## src/rtl/rv_ifu.sv

```systemverilog
// Instruction fetch unit: owns the fetch PC, pairs 1-cycle TCM read data with its PC, 2-entry skid FIFO to decode.
// Optional feature macro: RV_IFU_BYPASS_EN (present the in-flight word combinationally when the FIFO is empty).
`ifndef MXLEN
`define MXLEN 32
`endif

module rv_ifu #(
  parameter logic [`MXLEN-1:0] RESET_PC = {`MXLEN{1'b0}}
) (
  input  logic              clk,
  input  logic              rst_n,
  input  logic              redirect_i,
  input  logic [`MXLEN-1:0] redirect_pc_i,
  output logic [`MXLEN-1:0] itcm_pc_o,
  input  logic [31:0]       itcm_instr_i,
  output logic              if_valid_o,
  input  logic              if_ready_i,
  output logic [`MXLEN-1:0] if_pc_o,
  output logic [31:0]       if_instr_o
);
  localparam int XL = `MXLEN;

  logic [XL-1:0] r_pc;
  logic [XL-1:0] r_infl_pc;
  logic          r_infl;
  logic [1:0]    r_count;
  logic          r_head;
  logic [XL-1:0] r_fifo_pc    [2];
  logic [31:0]   r_fifo_instr [2];

  logic          w_bypass;
  logic          w_pop;
  logic          w_fifo_pop;
  logic          w_push;
  logic          w_issue;
  logic [2:0]    w_occ;
  logic          w_wr_idx;
  logic [XL-1:0] w_redirect_pc;

`ifdef RV_IFU_BYPASS_EN
  assign w_bypass = (r_count == 2'd0) && r_infl && !redirect_i;
`else
  assign w_bypass = 1'b0;
`endif

  assign itcm_pc_o  = r_pc;
  assign if_valid_o = (r_count != 2'd0) || w_bypass;
  assign if_pc_o    = w_bypass ? r_infl_pc    : r_fifo_pc[r_head];
  assign if_instr_o = w_bypass ? itcm_instr_i : r_fifo_instr[r_head];

  assign w_pop      = if_valid_o && if_ready_i;
  // A bypassed word that is accepted never enters the FIFO, so only FIFO-sourced pops move the head.
  assign w_fifo_pop = w_pop && (r_count != 2'd0);
  assign w_push     = r_infl && !redirect_i && !(w_bypass && w_pop);
  assign w_occ      = {1'b0, r_count} + {2'b00, r_infl} - {2'b00, w_pop};
  assign w_issue    = !redirect_i && (w_occ < 3'd2);
  assign w_wr_idx   = r_head ^ r_count[0];
  assign w_redirect_pc = redirect_pc_i & ~{{(XL-2){1'b0}}, 2'b11};

  always_ff @(posedge clk or negedge rst_n) begin
    if (!rst_n) begin
      r_pc      <= RESET_PC;
      r_infl    <= 1'b0;
      r_infl_pc <= '0;
      r_count   <= 2'd0;
      r_head    <= 1'b0;
    end else if (redirect_i) begin
      r_pc    <= w_redirect_pc;
      r_infl  <= 1'b0;
      r_count <= 2'd0;
      r_head  <= 1'b0;
    end else begin
      r_infl <= w_issue;
      if (w_issue) begin
        r_infl_pc <= r_pc;
        r_pc      <= r_pc + XL'(4);
      end
      r_count <= r_count + {1'b0, w_push} - {1'b0, w_fifo_pop};
      if (w_fifo_pop) r_head <= ~r_head;
    end
  end

  genvar gi;
  generate
    for (gi = 0; gi < 2; gi++) begin : g_fifo
      always_ff @(posedge clk or negedge rst_n) begin
        if (!rst_n) begin
          r_fifo_pc[gi]    <= '0;
          r_fifo_instr[gi] <= '0;
        end else if (w_push && (w_wr_idx == 1'(gi))) begin
          r_fifo_pc[gi]    <= r_infl_pc;
          r_fifo_instr[gi] <= itcm_instr_i;
        end
      end
    end
  endgenerate

endmodule

```

## config.mk

```make
export PLATFORM = asap7
export DESIGN_NAME = rv_ifu
export DESIGN_NICKNAME = d
export VERILOG_FILES = /design/src/rtl/rv_ifu.sv
export SDC_FILE = /design/constraint.sdc
export NUM_CORES = 1
export LEC_CHECK = 0
export ABC_AREA = 1
export BUFFER_PORTS_ARGS = -buffer_cell BUFx2_ASAP7_75t_R
export CAP_MARGIN = 15
export CORE_UTILIZATION = 40
export CORNER = WC
export CTS_BUF_LIST = BUFx2_ASAP7_75t_R
export CTS_CLUSTER_DIAMETER = 40
export DETAILED_ROUTE_END_ITERATION = 10
export PLACE_DENSITY_LB_ADDON = 0.2
export SYNTH_ARGS = -nofsm -noshare
export SYNTH_HDL_FRONTEND = slang
export SYNTH_SLANG_ARGS = --single-unit
```

## constraint.sdc

```tcl
# times in ps, capacitances in fF
create_clock -name clk -period 770 [get_ports clk]
set_input_delay 115.5 -clock clk [delete_from_list [all_inputs] [get_ports clk]]
set_output_delay 115.5 -clock clk [all_outputs]
set_load 5 [all_outputs]
```

======== Yosys cells after proc, flatten, opt, wreduce, memory -nomap -nowiden ========
Index checks and enable logic that the tools add are counted.
cells by class
  reductions and logical operators ........ 11
  order comparisons ....................... 2
  $add $sub $neg .......................... 5
  bitwise gates (word level) .............. 5
  multiplexer cells ....................... 12
operator list
  kind                                                        count
  two-way mux 32 bit                                          8
  adder 32 x 3 -> 32 bit, second input constant               1
  logical AND 1 bit                                           6
  nonzero test 2 bit                                          3
  adder 2 x 1 -> 3 bit                                        1
  less-than comparator 3 x 2 -> 1 bit, second input constant  1
  two-way mux 1 bit                                           3
  inverter 1 bit                                              3
  subtractor 3 x 1 -> 3 bit                                   1
  adder 2 x 1 -> 2 bit                                        1
  greater-or-equal comparator 2 bit, second input constant    1
  two-way mux 2 bit                                           1
  inverter 1 -> 2 bit                                         1
  AND reduction 2 bit                                         1
  subtractor 2 x 1 -> 2 bit                                   1
  zero test 1 bit                                             1
  XOR 1 bit                                                   1
storage, ports and cells
  logic and storage cells ................. 44
  bits in registers ....................... 196
  output and inout port bits .............. 97

======== Longest topological paths before layout ========
Gate-level depths: netlist of the first run.
  word-level depth ........................ 7
  mapped depth ............................ 8
  depth with buffers taken out ............ 7

======== Worst setup path after synthesis of the first run ========
Ideal clock, no wire load.
  path type ............................... register -> output
  start point ............................. register r_head
  end point ............................... output if_instr_o[0]
  slack ................................... 343.0 ps
  buffers on the path ..................... 2
  data arrival time ....................... 311.5 ps
  cell stages (with the launch flop) ...... 5
  cells stage by stage .................... DFFASRHQNx1 -> BUFx4f -> INVx1 -> BUFx2 -> AOI21x1
between the ends
  longest elaborated chain between the ends .. 4
ends and longest elaborated chain
  what                                                    line  RTL
  from (decl)                                             27    logic r_head;
  from (signal assigned)                                  79    if (w_fifo_pop) r_head <= ~r_head;
  inverter 1 -> 2 bit (implied by the code)               49    assign if_instr_o = w_bypass ? itcm_instr_i : r_fifo_instr[r_head];
  two-way mux 32 bit (implied by the code) (3 in series)  49
  to (decl)                                               19    output logic [31:0] if_instr_o
No other way between the ends. The select of a mux whose other input is x is not followed.

======== Worst setup path in the final report of the first run ========
  start point ............................. register r_head
  end point ............................... output if_pc_o[18]
between the ends
  longest elaborated chain between the ends .. 4
ends and longest elaborated chain
  what                                                    line  RTL
  inverter 1 -> 2 bit (implied by the code)               48    assign if_pc_o = w_bypass ? r_infl_pc : r_fifo_pc[r_head];
  two-way mux 32 bit (implied by the code) (3 in series)  48
  to (decl)                                               18    output logic [`MXLEN-1:0] if_pc_o,
No other way between the ends. The select of a mux whose other input is x is not followed.

==> results of run 1 <==
==> layout make-up <==
class,count,area share
clock buffers,19,0.00787
clock inverters,13,0.00886
inverters,66,0.0180
multi-input cells,671,0.377
flip-flops and latches,188,0.405
well taps,142,0.0235
tie cells,192,0.0477
repair buffers,265,0.112
==> repair_timing <==
| action | CTS | global route |
|---|---|---|
| hold endpoints to repair | 155 | 51 |
| endpoints found under the setup margin | 0 | 0 |
| setup buffers | 0 | 0 |
| hold buffers | 49 | 45 |
==> per-layer routing <==
layer / wire (um) / track usage / vias to the layer above
M7: 0 / 0 / -
M6: 0 / 0 / 0
M5: 78 / 0.0228 / 0
M4: 210 / 0.0236 / 89
M3: 1340 / 0.148 / 383
M2: 1250 / 0.199 / 5361
M1: - / - / 3788
==> final timing paths <==
check / end / slack [ps] / cells after the start
max: if_pc_o[18] / 89 / 4
min: itcm_pc_o[5] / 21 / 4
max reg2reg: r_fifo_instr[32] / 167 / 6
min reg2reg: r_fifo_pc[57] / 95 / 2
max in group asynchronous: r_fifo_pc[29] / 526 / 4
min in group asynchronous: r_fifo_instr[0] / 22 / 3
==> worst max-delay path: stages (launching register included) <==
cell and delay, ps:
DFFASRHQNx1 127, INVx4 115, BUFx3 93, AOI21x1 33, BUFx2 49
==> report_power, final <==
| group | leakage, nW | total, mW | internal [mW] | switching [mW] |
|---|---|---|---|---|
| clock network | 36.2 | 0.108 | 0.0277 | 0.0807 |
| logic | 1050 | 0.413 | 0.193 | 0.219 |
| registers | 427 | 0.375 | 0.312 | 0.0625 |
| total | 1510 | 0.897 | 0.533 | 0.363 |
==> kinds of logic (layout without fill, tap and decap cells) <==
logic type,after synthesis,count (layout),synth area share
buffers and inverters,127,363,0.0727
DFF,188,188,0.480
AOI/OAI and AO/OA,291,291,0.206
other,2,192,0.000589
xor gates and xnor gates,19,19,0.0206
and+or+nand+nor,361,361,0.220
==> synthesized netlist by cell type (all sizes together) <==
cell	n	share of area
NOR3	1	0.0011
AO21	160	0.10
XOR2	17	0.018
NOR2	200	0.12
DFFASRHQN	188	0.48
TIEHI	1	0.00029
AND3	6	0.0035
OR3	1	0.00059
XNOR2	2	0.0023
NAND3	9	0.0097
NAND2	52	0.032
TIELO	1	0.00029
AOI22	2	0.0020
BUF	61	0.052
AND2	92	0.054
OA21	2	0.0014
AOI21	90	0.071
OAI21	37	0.029
INV	66	0.021
==> flip-flops by register name, summed over array words and instances, names as in the netlist <==
register and flops:
r_infl_pc 30, r_infl 1, r_fifo_instr 64, r_fifo_pc 60, r_count 2, itcm_pc_o 30, r_head 1
==> impl_metrics.env, run 1 <==
export IMPL_grt_start_max_net_pins=87
export IMPL_cts_tree="built"
export IMPL_start_util=0.403
export IMPL_synth_area_um2=149
export IMPL_setup_violations=0
export IMPL_period_minus_slack_ps=681
export IMPL_firstDrtPassIters=3
export IMPL_tns_ps=0
export IMPL_seq_area_frac_synth=0.480
export IMPL_crit_arrival_ps=566
export IMPL_clk_pin_slew_worst_paths_ps=77
export IMPL_ys_warnings_count=1
export IMPL_io_buffers=158
export IMPL_path_max_fanout=49
export IMPL_layout_commonest_cell="BUFx2"
export IMPL_pre_cts_ws_ps=194
export IMPL_worst_pin_slew_ps=315
export IMPL_place_area_um2=166
export IMPL_wl_per_cell_um=1.85
export IMPL_power_per_cell_area_nw_per_um2=5090
export IMPL_place_inst=1430
export IMPL_core_area_um2=369
export IMPL_rr_startpoint="r_head"
export IMPL_track_usage=0.0798
export IMPL_rsz0062_at_grt="false"
export IMPL_cts_sinks=188
export IMPL_viasPerCell=6.18
export IMPL_final_layout_size_suffix_gt1_frac=0.368
export IMPL_outcome="finished, final reports clean"
export IMPL_fin_ws_ps=88.5
export IMPL_hold_viol_final=0
export IMPL_fmax_ghz=1.47
export IMPL_ios=165
export IMPL_gp_congestion=0.525
export IMPL_hp_start="redirect_pc_i[5]"
export IMPL_clock_latency_ps=142
export IMPL_final_util=0.478
export IMPL_syn2layout_area_growth_pct=18.6
export IMPL_critPathLaunchType="flip-flop"
export IMPL_critPathLaunch="r_head"
export IMPL_dieWidth_um=21.3
export IMPL_total_power_uw=897
export IMPL_antenna_left=0
export IMPL_die_y_um=21.3
export IMPL_slew_headroom=0.0162
export IMPL_drtIter0Drc=128
export IMPL_nets=1469
export IMPL_design_area_um2=176
export IMPL_grt_pass1_wl_mm=4.66
export IMPL_ys_ff_latch=188
export IMPL_via_count=9621
export IMPL_numCtsBuffers=17
export IMPL_insertedDiodeCount=0
export IMPL_routed_wl_mm=2.89
export IMPL_synthCells=988
export IMPL_htreeDepth=4
export IMPL_ctsResizeCount=0
export IMPL_critPathKind="flip-flop to output port"
export IMPL_holdWs_ps=21.2
export IMPL_skew_ps=15.0
export IMPL_yosysUniqueCellTypes=29
export IMPL_rows=71
export IMPL_regArea_um2=71.3
export IMPL_root_buffer="BUFx2"
export IMPL_max_vdd_ir_drop_mv=1.24
export IMPL_maxCapViolations=0
export IMPL_hold_path_class="input port to flip-flop"
export IMPL_avgSynthCellArea_um2=0.150
export IMPL_grt_overflow_total=0
export IMPL_cp_required_ps=655
export IMPL_timing_final_crit_share=0.885
export IMPL_multi_input_area_um2=66.4
export IMPL_hpwl_mm=2.00
export IMPL_crit_path_end_kind="output port"
export IMPL_drc=0
export IMPL_final_cells=1556
export IMPL_clk_path_buf_depth=2
export IMPL_design_die_area_um2=452
export IMPL_nFillCells=1997
export IMPL_layout_common_cells="272 x BUFx2, 196 x NOR2x1, 188 x DFFASRHQNx1, 188 x TIEHIx1, 92 x AND2x2"
export IMPL_grt_pass1_vias=8970
export IMPL_slew_viol_final=0
export IMPL_leakage_nw=1510
(Power assumes the default switching activity.)
==> run 2, diff against run 1 <==
- PLACE_DENSITY: not set -> 0.64
- PLACE_DENSITY_LB_ADDON: 0.2 -> not set
==> run 2 against run 1 <==
Net effect: register-to-register slack better by 42 ps; cell area is 0.46% lower; clock power hardly changed; power is 0.23% lower; clock-buffer cell count is 1 lower; flip-flop and latch count stayed put; via count is 0.68% higher; largest power group unchanged.
==> impl_metrics.env, run 2 (synthesis gave the netlist of run 1 again) <==
export IMPL_outcome="finished, final reports clean"
export IMPL_worst_pin_slew_ps=238
export IMPL_largest_reg_flops=64
export IMPL_cts_setup_buffers=0
export IMPL_nFillCells=1993
export IMPL_top_register="r_fifo_instr"
export IMPL_layout_commonest_cell="BUFx2"
export IMPL_core_area_um2=369
export IMPL_hpwl_mm=2.03
export IMPL_viasPerCell=6.26
export IMPL_crit_arrival_ps=569
export IMPL_cp_required_ps=655
export IMPL_ios=165
export IMPL_period_minus_slack_ps=685
export IMPL_setup_violations=0
export IMPL_grt_overflow_total=0
export IMPL_syn2layout_area_growth_pct=18.0
export IMPL_design_die_area_um2=452
export IMPL_cts_tree="built"
export IMPL_drtIter0Drc=178
export IMPL_insertedDiodeCount=0
export IMPL_via_count=9686
export IMPL_postCtsHoldBufs=46
export IMPL_final_layout_size_suffix_gt1_frac=0.364
export IMPL_largestRegisters="r_fifo_instr x64, r_fifo_pc x60"
export IMPL_dieWidth_um=21.3
export IMPL_max_vdd_ir_drop_mv=1.21
export IMPL_skew_ps=13.6
export IMPL_routed_wl_mm=2.96
export IMPL_grt_start_max_net_pins=72
export IMPL_die_y_um=21.3
export IMPL_start_util=0.403
export IMPL_root_buffer="BUFx2"
export IMPL_path_max_fanout=26
export IMPL_gp_congestion=0.524
export IMPL_clock_latency_ps=139
export IMPL_maxCapViolations=0
export IMPL_fmax_ghz=1.46
export IMPL_hold_path_class="input port to flip-flop"
export IMPL_track_usage=0.0816
export IMPL_critPathLaunchType="flip-flop"
export IMPL_pre_cts_ws_ps=186
export IMPL_crit_path_end_kind="output port"
export IMPL_firstDrtPassIters=4
export IMPL_antenna_left=0
export IMPL_place_inst=1430
export IMPL_clk_pin_slew_worst_paths_ps=77
export IMPL_grt_pass1_vias=9108
export IMPL_numCtsBuffers=17
export IMPL_nets=1461
export IMPL_rows=71
export IMPL_slew_viol_final=0
export IMPL_final_cells=1547
export IMPL_timing_final_crit_share=0.889
export IMPL_drc=0
export IMPL_fin_ws_ps=85.3
export IMPL_slew_headroom=0.255
export IMPL_leakage_nw=1510
export IMPL_rsz0062_at_grt="false"
export IMPL_htreeDepth=4
export IMPL_cts_sinks=188
export IMPL_clk_path_buf_depth=2
export IMPL_io_buffers=158
export IMPL_tns_ps=0
export IMPL_power_per_cell_area_nw_per_um2=5110
export IMPL_layout_common_cells="264 x BUFx2, 196 x NOR2x1, 188 x DFFASRHQNx1, 188 x TIEHIx1, 92 x AND2x2"
export IMPL_hold_viol_final=0
export IMPL_critPathKind="flip-flop to output port"
export IMPL_wl_per_cell_um=1.91
export IMPL_grt_pass1_wl_mm=4.76
[run 2: layout make-up]
class	instances	area, um2	share of cell area
clock inverter	13	1.36	0.00774
inverter	66	3.18	0.0181
sequential	188	71.3	0.407
multi-input combinational	671	66.4	0.379
clock buffer	18	1.31	0.00749
timing repair buffer	257	19.2	0.110
tap	142	4.14	0.0236
tie	192	8.40	0.0479
[run 2: final timing paths]
check | slack [ps] | depth (start not counted) | to | from
worst max-delay path | 85 | 4 | if_pc_o[19] | r_head
worst min-delay path | 23 | 3 | r_count[0] | if_ready_i
worst max register to register | 210 | 5 | r_fifo_instr[5] | r_count[0]
worst min register to register | 99 | 2 | r_fifo_pc[50] | r_infl_pc[18]
max in group asynchronous | 563 | 5 | r_fifo_instr[23] | rst_n
min in group asynchronous | 34 | 4 | itcm_pc_o[31] | rst_n
[run 2: report_power, final]
| group | total, mW | switching, mW | internal [mW] | leakage [nW] |
|---|---|---|---|---|
| Sequential | 0.375 | 0.0627 | 0.312 | 427 |
| Clock | 0.106 | 0.0797 | 0.0267 | 35.5 |
| Combinational | 0.413 | 0.220 | 0.192 | 1040 |
| Total | 0.895 | 0.362 | 0.531 | 1510 |
[run 2: critical path: stages, from the launching register on]
cell and delay [ps]:
DFFASRHQNx1 141, INVx4 78, BUFx3 103, AOI21x1 38, BUFx2 51
[run 2: per-stage QoR]
| step | util | hold WS, ps | total power, mW | instance area, um2 |
|---|---|---|---|---|
| after detailed placement | 0.451 | 110 | 0.792 | 166 |
| after global placement | 0.451 | 110 | 0.789 | 166 |
| final | 0.476 | 22.6 | 0.895 | 175 |
| after global routing | 0.476 | -0.352 | 0.935 | 175 |
| after CTS | 0.468 | 0.0352 | 0.901 | 172 |
| after floorplan | - | 87.3 | 0.719 | 157 |
[run 2: routing by layer]
metal / wire, um / global-route usage
M4: 205 / 0.0216
M7: 0 / 0
M5: 77 / 0.0217
M3: 1390 / 0.153
M2: 1290 / 0.205
M6: 0 / 0
==> run 3, diff against run 2 <==
- ABC_AREA: 1 -> not set
==> run 3 against run 2 <==
Net effect: hold slack got worse by 5.0 ps; largest power group is now sequential cells; non-clock buffer count fell by 1; critical endpoint is now if_instr_o[13]; register-to-register slack improved by 37 ps; fmax fell by 0.41%; highest routed layer unchanged.
==> impl_metrics.env, run 3 <==
export IMPL_top_register="r_fifo_instr"
export IMPL_track_usage=0.0834
export IMPL_firstDrtPassIters=4
export IMPL_synth_commonest_cells="188 x DFFASRHQNx1, 99 x INVx1, 99 x NAND2x1, 99 x OA21x2, 94 x AND3x1"
export IMPL_critPathMostFrequentCell="BUFx2"
export IMPL_routed_wl_mm=2.95
export IMPL_hold_path_class="input port to flip-flop"
export IMPL_worst_pin_slew_ps=261
export IMPL_path_max_fanout=38
export IMPL_clk_pin_slew_worst_paths_ps=75
export IMPL_nFillCells=1808
export IMPL_final_cells=1495
export IMPL_nets=1414
export IMPL_dr_wl_m4_um=271
export IMPL_cpPeakStageDelay_ps=151
export IMPL_largestRegisters="r_fifo_instr x64, r_fifo_pc x60"
export IMPL_synth_area_um2=139
export IMPL_critPathKind="flip-flop to output port"
export IMPL_synth_area_leaders="DFFASRHQNx1 51%, OA21x2 7.3%, NAND2x1 6.2%, AND3x1 5.9%, AO21x1 5.4%"
export IMPL_cts_tree="built"
export IMPL_timing_final_crit_share=0.893
export IMPL_yosys_area_top_type="DFFASRHQNx1"
export IMPL_cts_sinks=188
export IMPL_max_vdd_ir_drop_mv=1.31
export IMPL_place_inst=1384
export IMPL_slew_headroom=0.185
export IMPL_clk_path_buf_depth=2
export IMPL_ctsResizeCount=0
export IMPL_htreeDepth=4
export IMPL_tns_ps=0
export IMPL_path_buf_inv=2
export IMPL_rows=68
export IMPL_synth_top_area_share=0.512
export IMPL_via_count=9944
export IMPL_seq_area_frac_synth=0.512
export IMPL_insertedDiodeCount=0
export IMPL_crit_family="buffers and inverters"
export IMPL_synthCells=952
export IMPL_drc=0
export IMPL_setup_violations=0
export IMPL_final_util=0.493
export IMPL_grt_start_max_net_pins=85
export IMPL_crit_path_end_kind="output port"
export IMPL_ys_ff_latch=188
export IMPL_worst_path_max_delay_cell="BUFx2"
export IMPL_dr_wl_m3_mm=1.44
export IMPL_crit_path_cell_trace="BUFx2 > OA21x2 > BUFx2"
export IMPL_clock_latency_ps=141
export IMPL_design_die_area_um2=426
export IMPL_total_power_uw=728
export IMPL_outcome="finished, final reports clean"
export IMPL_grt_pass1_wl_mm=4.59
export IMPL_power_per_cell_area_nw_per_um2=4330
export IMPL_place_area_um2=160
export IMPL_yosysMostFrequentCell="DFFASRHQNx1"
export IMPL_wl_per_cell_um=1.97
export IMPL_antenna_left=0
export IMPL_layout_commonest_cell="BUFx2"
export IMPL_holdWs_ps=17.7
export IMPL_layout_common_cells="264 x BUFx2, 188 x DFFASRHQNx1, 188 x TIEHIx1"
export IMPL_start_util=0.408
export IMPL_leakage_nw=1440
export IMPL_core_area_um2=341
export IMPL_skew_ps=15.2
export IMPL_ys_warnings_count=1
export IMPL_avgSynthCellArea_um2=0.146
export IMPL_slew_viol_final=0
export IMPL_grt_pass1_vias=8880
export IMPL_hold_viol_final=0
export IMPL_gp_congestion=0.543
export IMPL_async_reset_ff_frac=1.00
export IMPL_critPathLaunchType="flip-flop"
export IMPL_ios=165
export IMPL_grt_overflow_total=0
export IMPL_die_y_um=20.6
export IMPL_largest_reg_flops=64
export IMPL_syn2layout_area_growth_pct=21.0
export IMPL_numCtsBuffers=17
export IMPL_drtIter0Drc=187
export IMPL_viasPerCell=6.65
export IMPL_synth_flop_cell="DFFASRHQNx1"
export IMPL_io_buffers=158
export IMPL_final_layout_size_suffix_gt1_frac=0.323
export IMPL_fmax_ghz=1.45
export IMPL_hpwl_mm=1.97
export IMPL_rsz0062_at_grt="false"
export IMPL_maxCapViolations=0
export IMPL_root_buffer="BUFx2"
export IMPL_pre_cts_ws_ps=242
export IMPL_period_minus_slack_ps=688
export IMPL_cp_required_ps=655
export IMPL_yosysUniqueCellTypes=31
export IMPL_crit_arrival_ps=572
export IMPL_dieWidth_um=20.6
export IMPL_wl_m2_mm=1.16
export IMPL_fin_ws_ps=82.5
export IMPL_design_area_um2=168
[run 3: timing repair]
action | 4_1_cts | 5_1_grt
hold buffers | 50 | 29
setup buffers | 0 | 0
endpoints found under the hold margin | 130 | 59
[run 3: logic make-up (layout without fill, tap and decap cells)]
kind of cell           after synthesis  count (layout)  synth area share
other                                2             192          0.000629
AO/OA/AOI/OAI                      273             273             0.204
XOR/XNOR                            16              16            0.0188
AND/OR/NAND/NOR                    303             303             0.195
buffers and inverters              170             387            0.0690
flip-flops                         188             188             0.512
[run 3: worst paths after layout]
| kind | from | slack (ps) | endpoint | cells past startpoint |
|---|---|---|---|---|
| min in group asynchronous | rst_n | 27 | r_infl_pc[19] | 3 |
| worst min register to register | r_fifo_pc[3] | 81 | r_fifo_pc[3] | 1 |
| max in group asynchronous | rst_n | 525 | r_infl_pc[9] | 4 |
| worst max register to register | r_head | 246 | r_fifo_pc[53] | 5 |
| worst min-delay path | redirect_pc_i[21] | 18 | itcm_pc_o[21] | 4 |
| worst max-delay path | r_head | 82 | if_instr_o[13] | 3 |
[run 3: per-layer routing]
layer | GRT usage | share of wire
M2 | 0.196 | 0.39
M3 | 0.165 | 0.49
M4 | 0.0253 | 0.092
M5 | 0.0233 | 0.029
M6 | 0 | 0
M7 | 0 | 0
[run 3: where the power goes]
part	leakage [nW]	total (mW)	switching [mW]	internal (mW)
sequential	469	0.342	0.0469	0.294
clock	35.8	0.109	0.0812	0.0275
combinational	933	0.277	0.153	0.123
total	1440	0.728	0.281	0.445
[run 3: layout make-up]
cell class	instances	area [um2]	share of cell area
repair buffers	256	19.2	0.114
inverters	99	4.33	0.0257
flip-flops and latches	188	71.3	0.424
well taps	136	3.97	0.0236
clock inverters	13	1.55	0.00919
multi-input cells	592	58.1	0.346
tie cells	192	8.40	0.0499
clock buffers	19	1.39	0.00823
[run 3: worst reg2reg max path: cells and delay by family (launching register included)]
| family | cells | stage delay [ps] |
|---|---|---|
| XOR/XNOR | 1 | 77 |
| AO/OA/AOI/OAI | 1 | 40 |
| AND/OR/NAND/NOR | 1 | 54 |
| buffers and inverters | 2 | 195 |
| flip-flops | 1 | 151 |
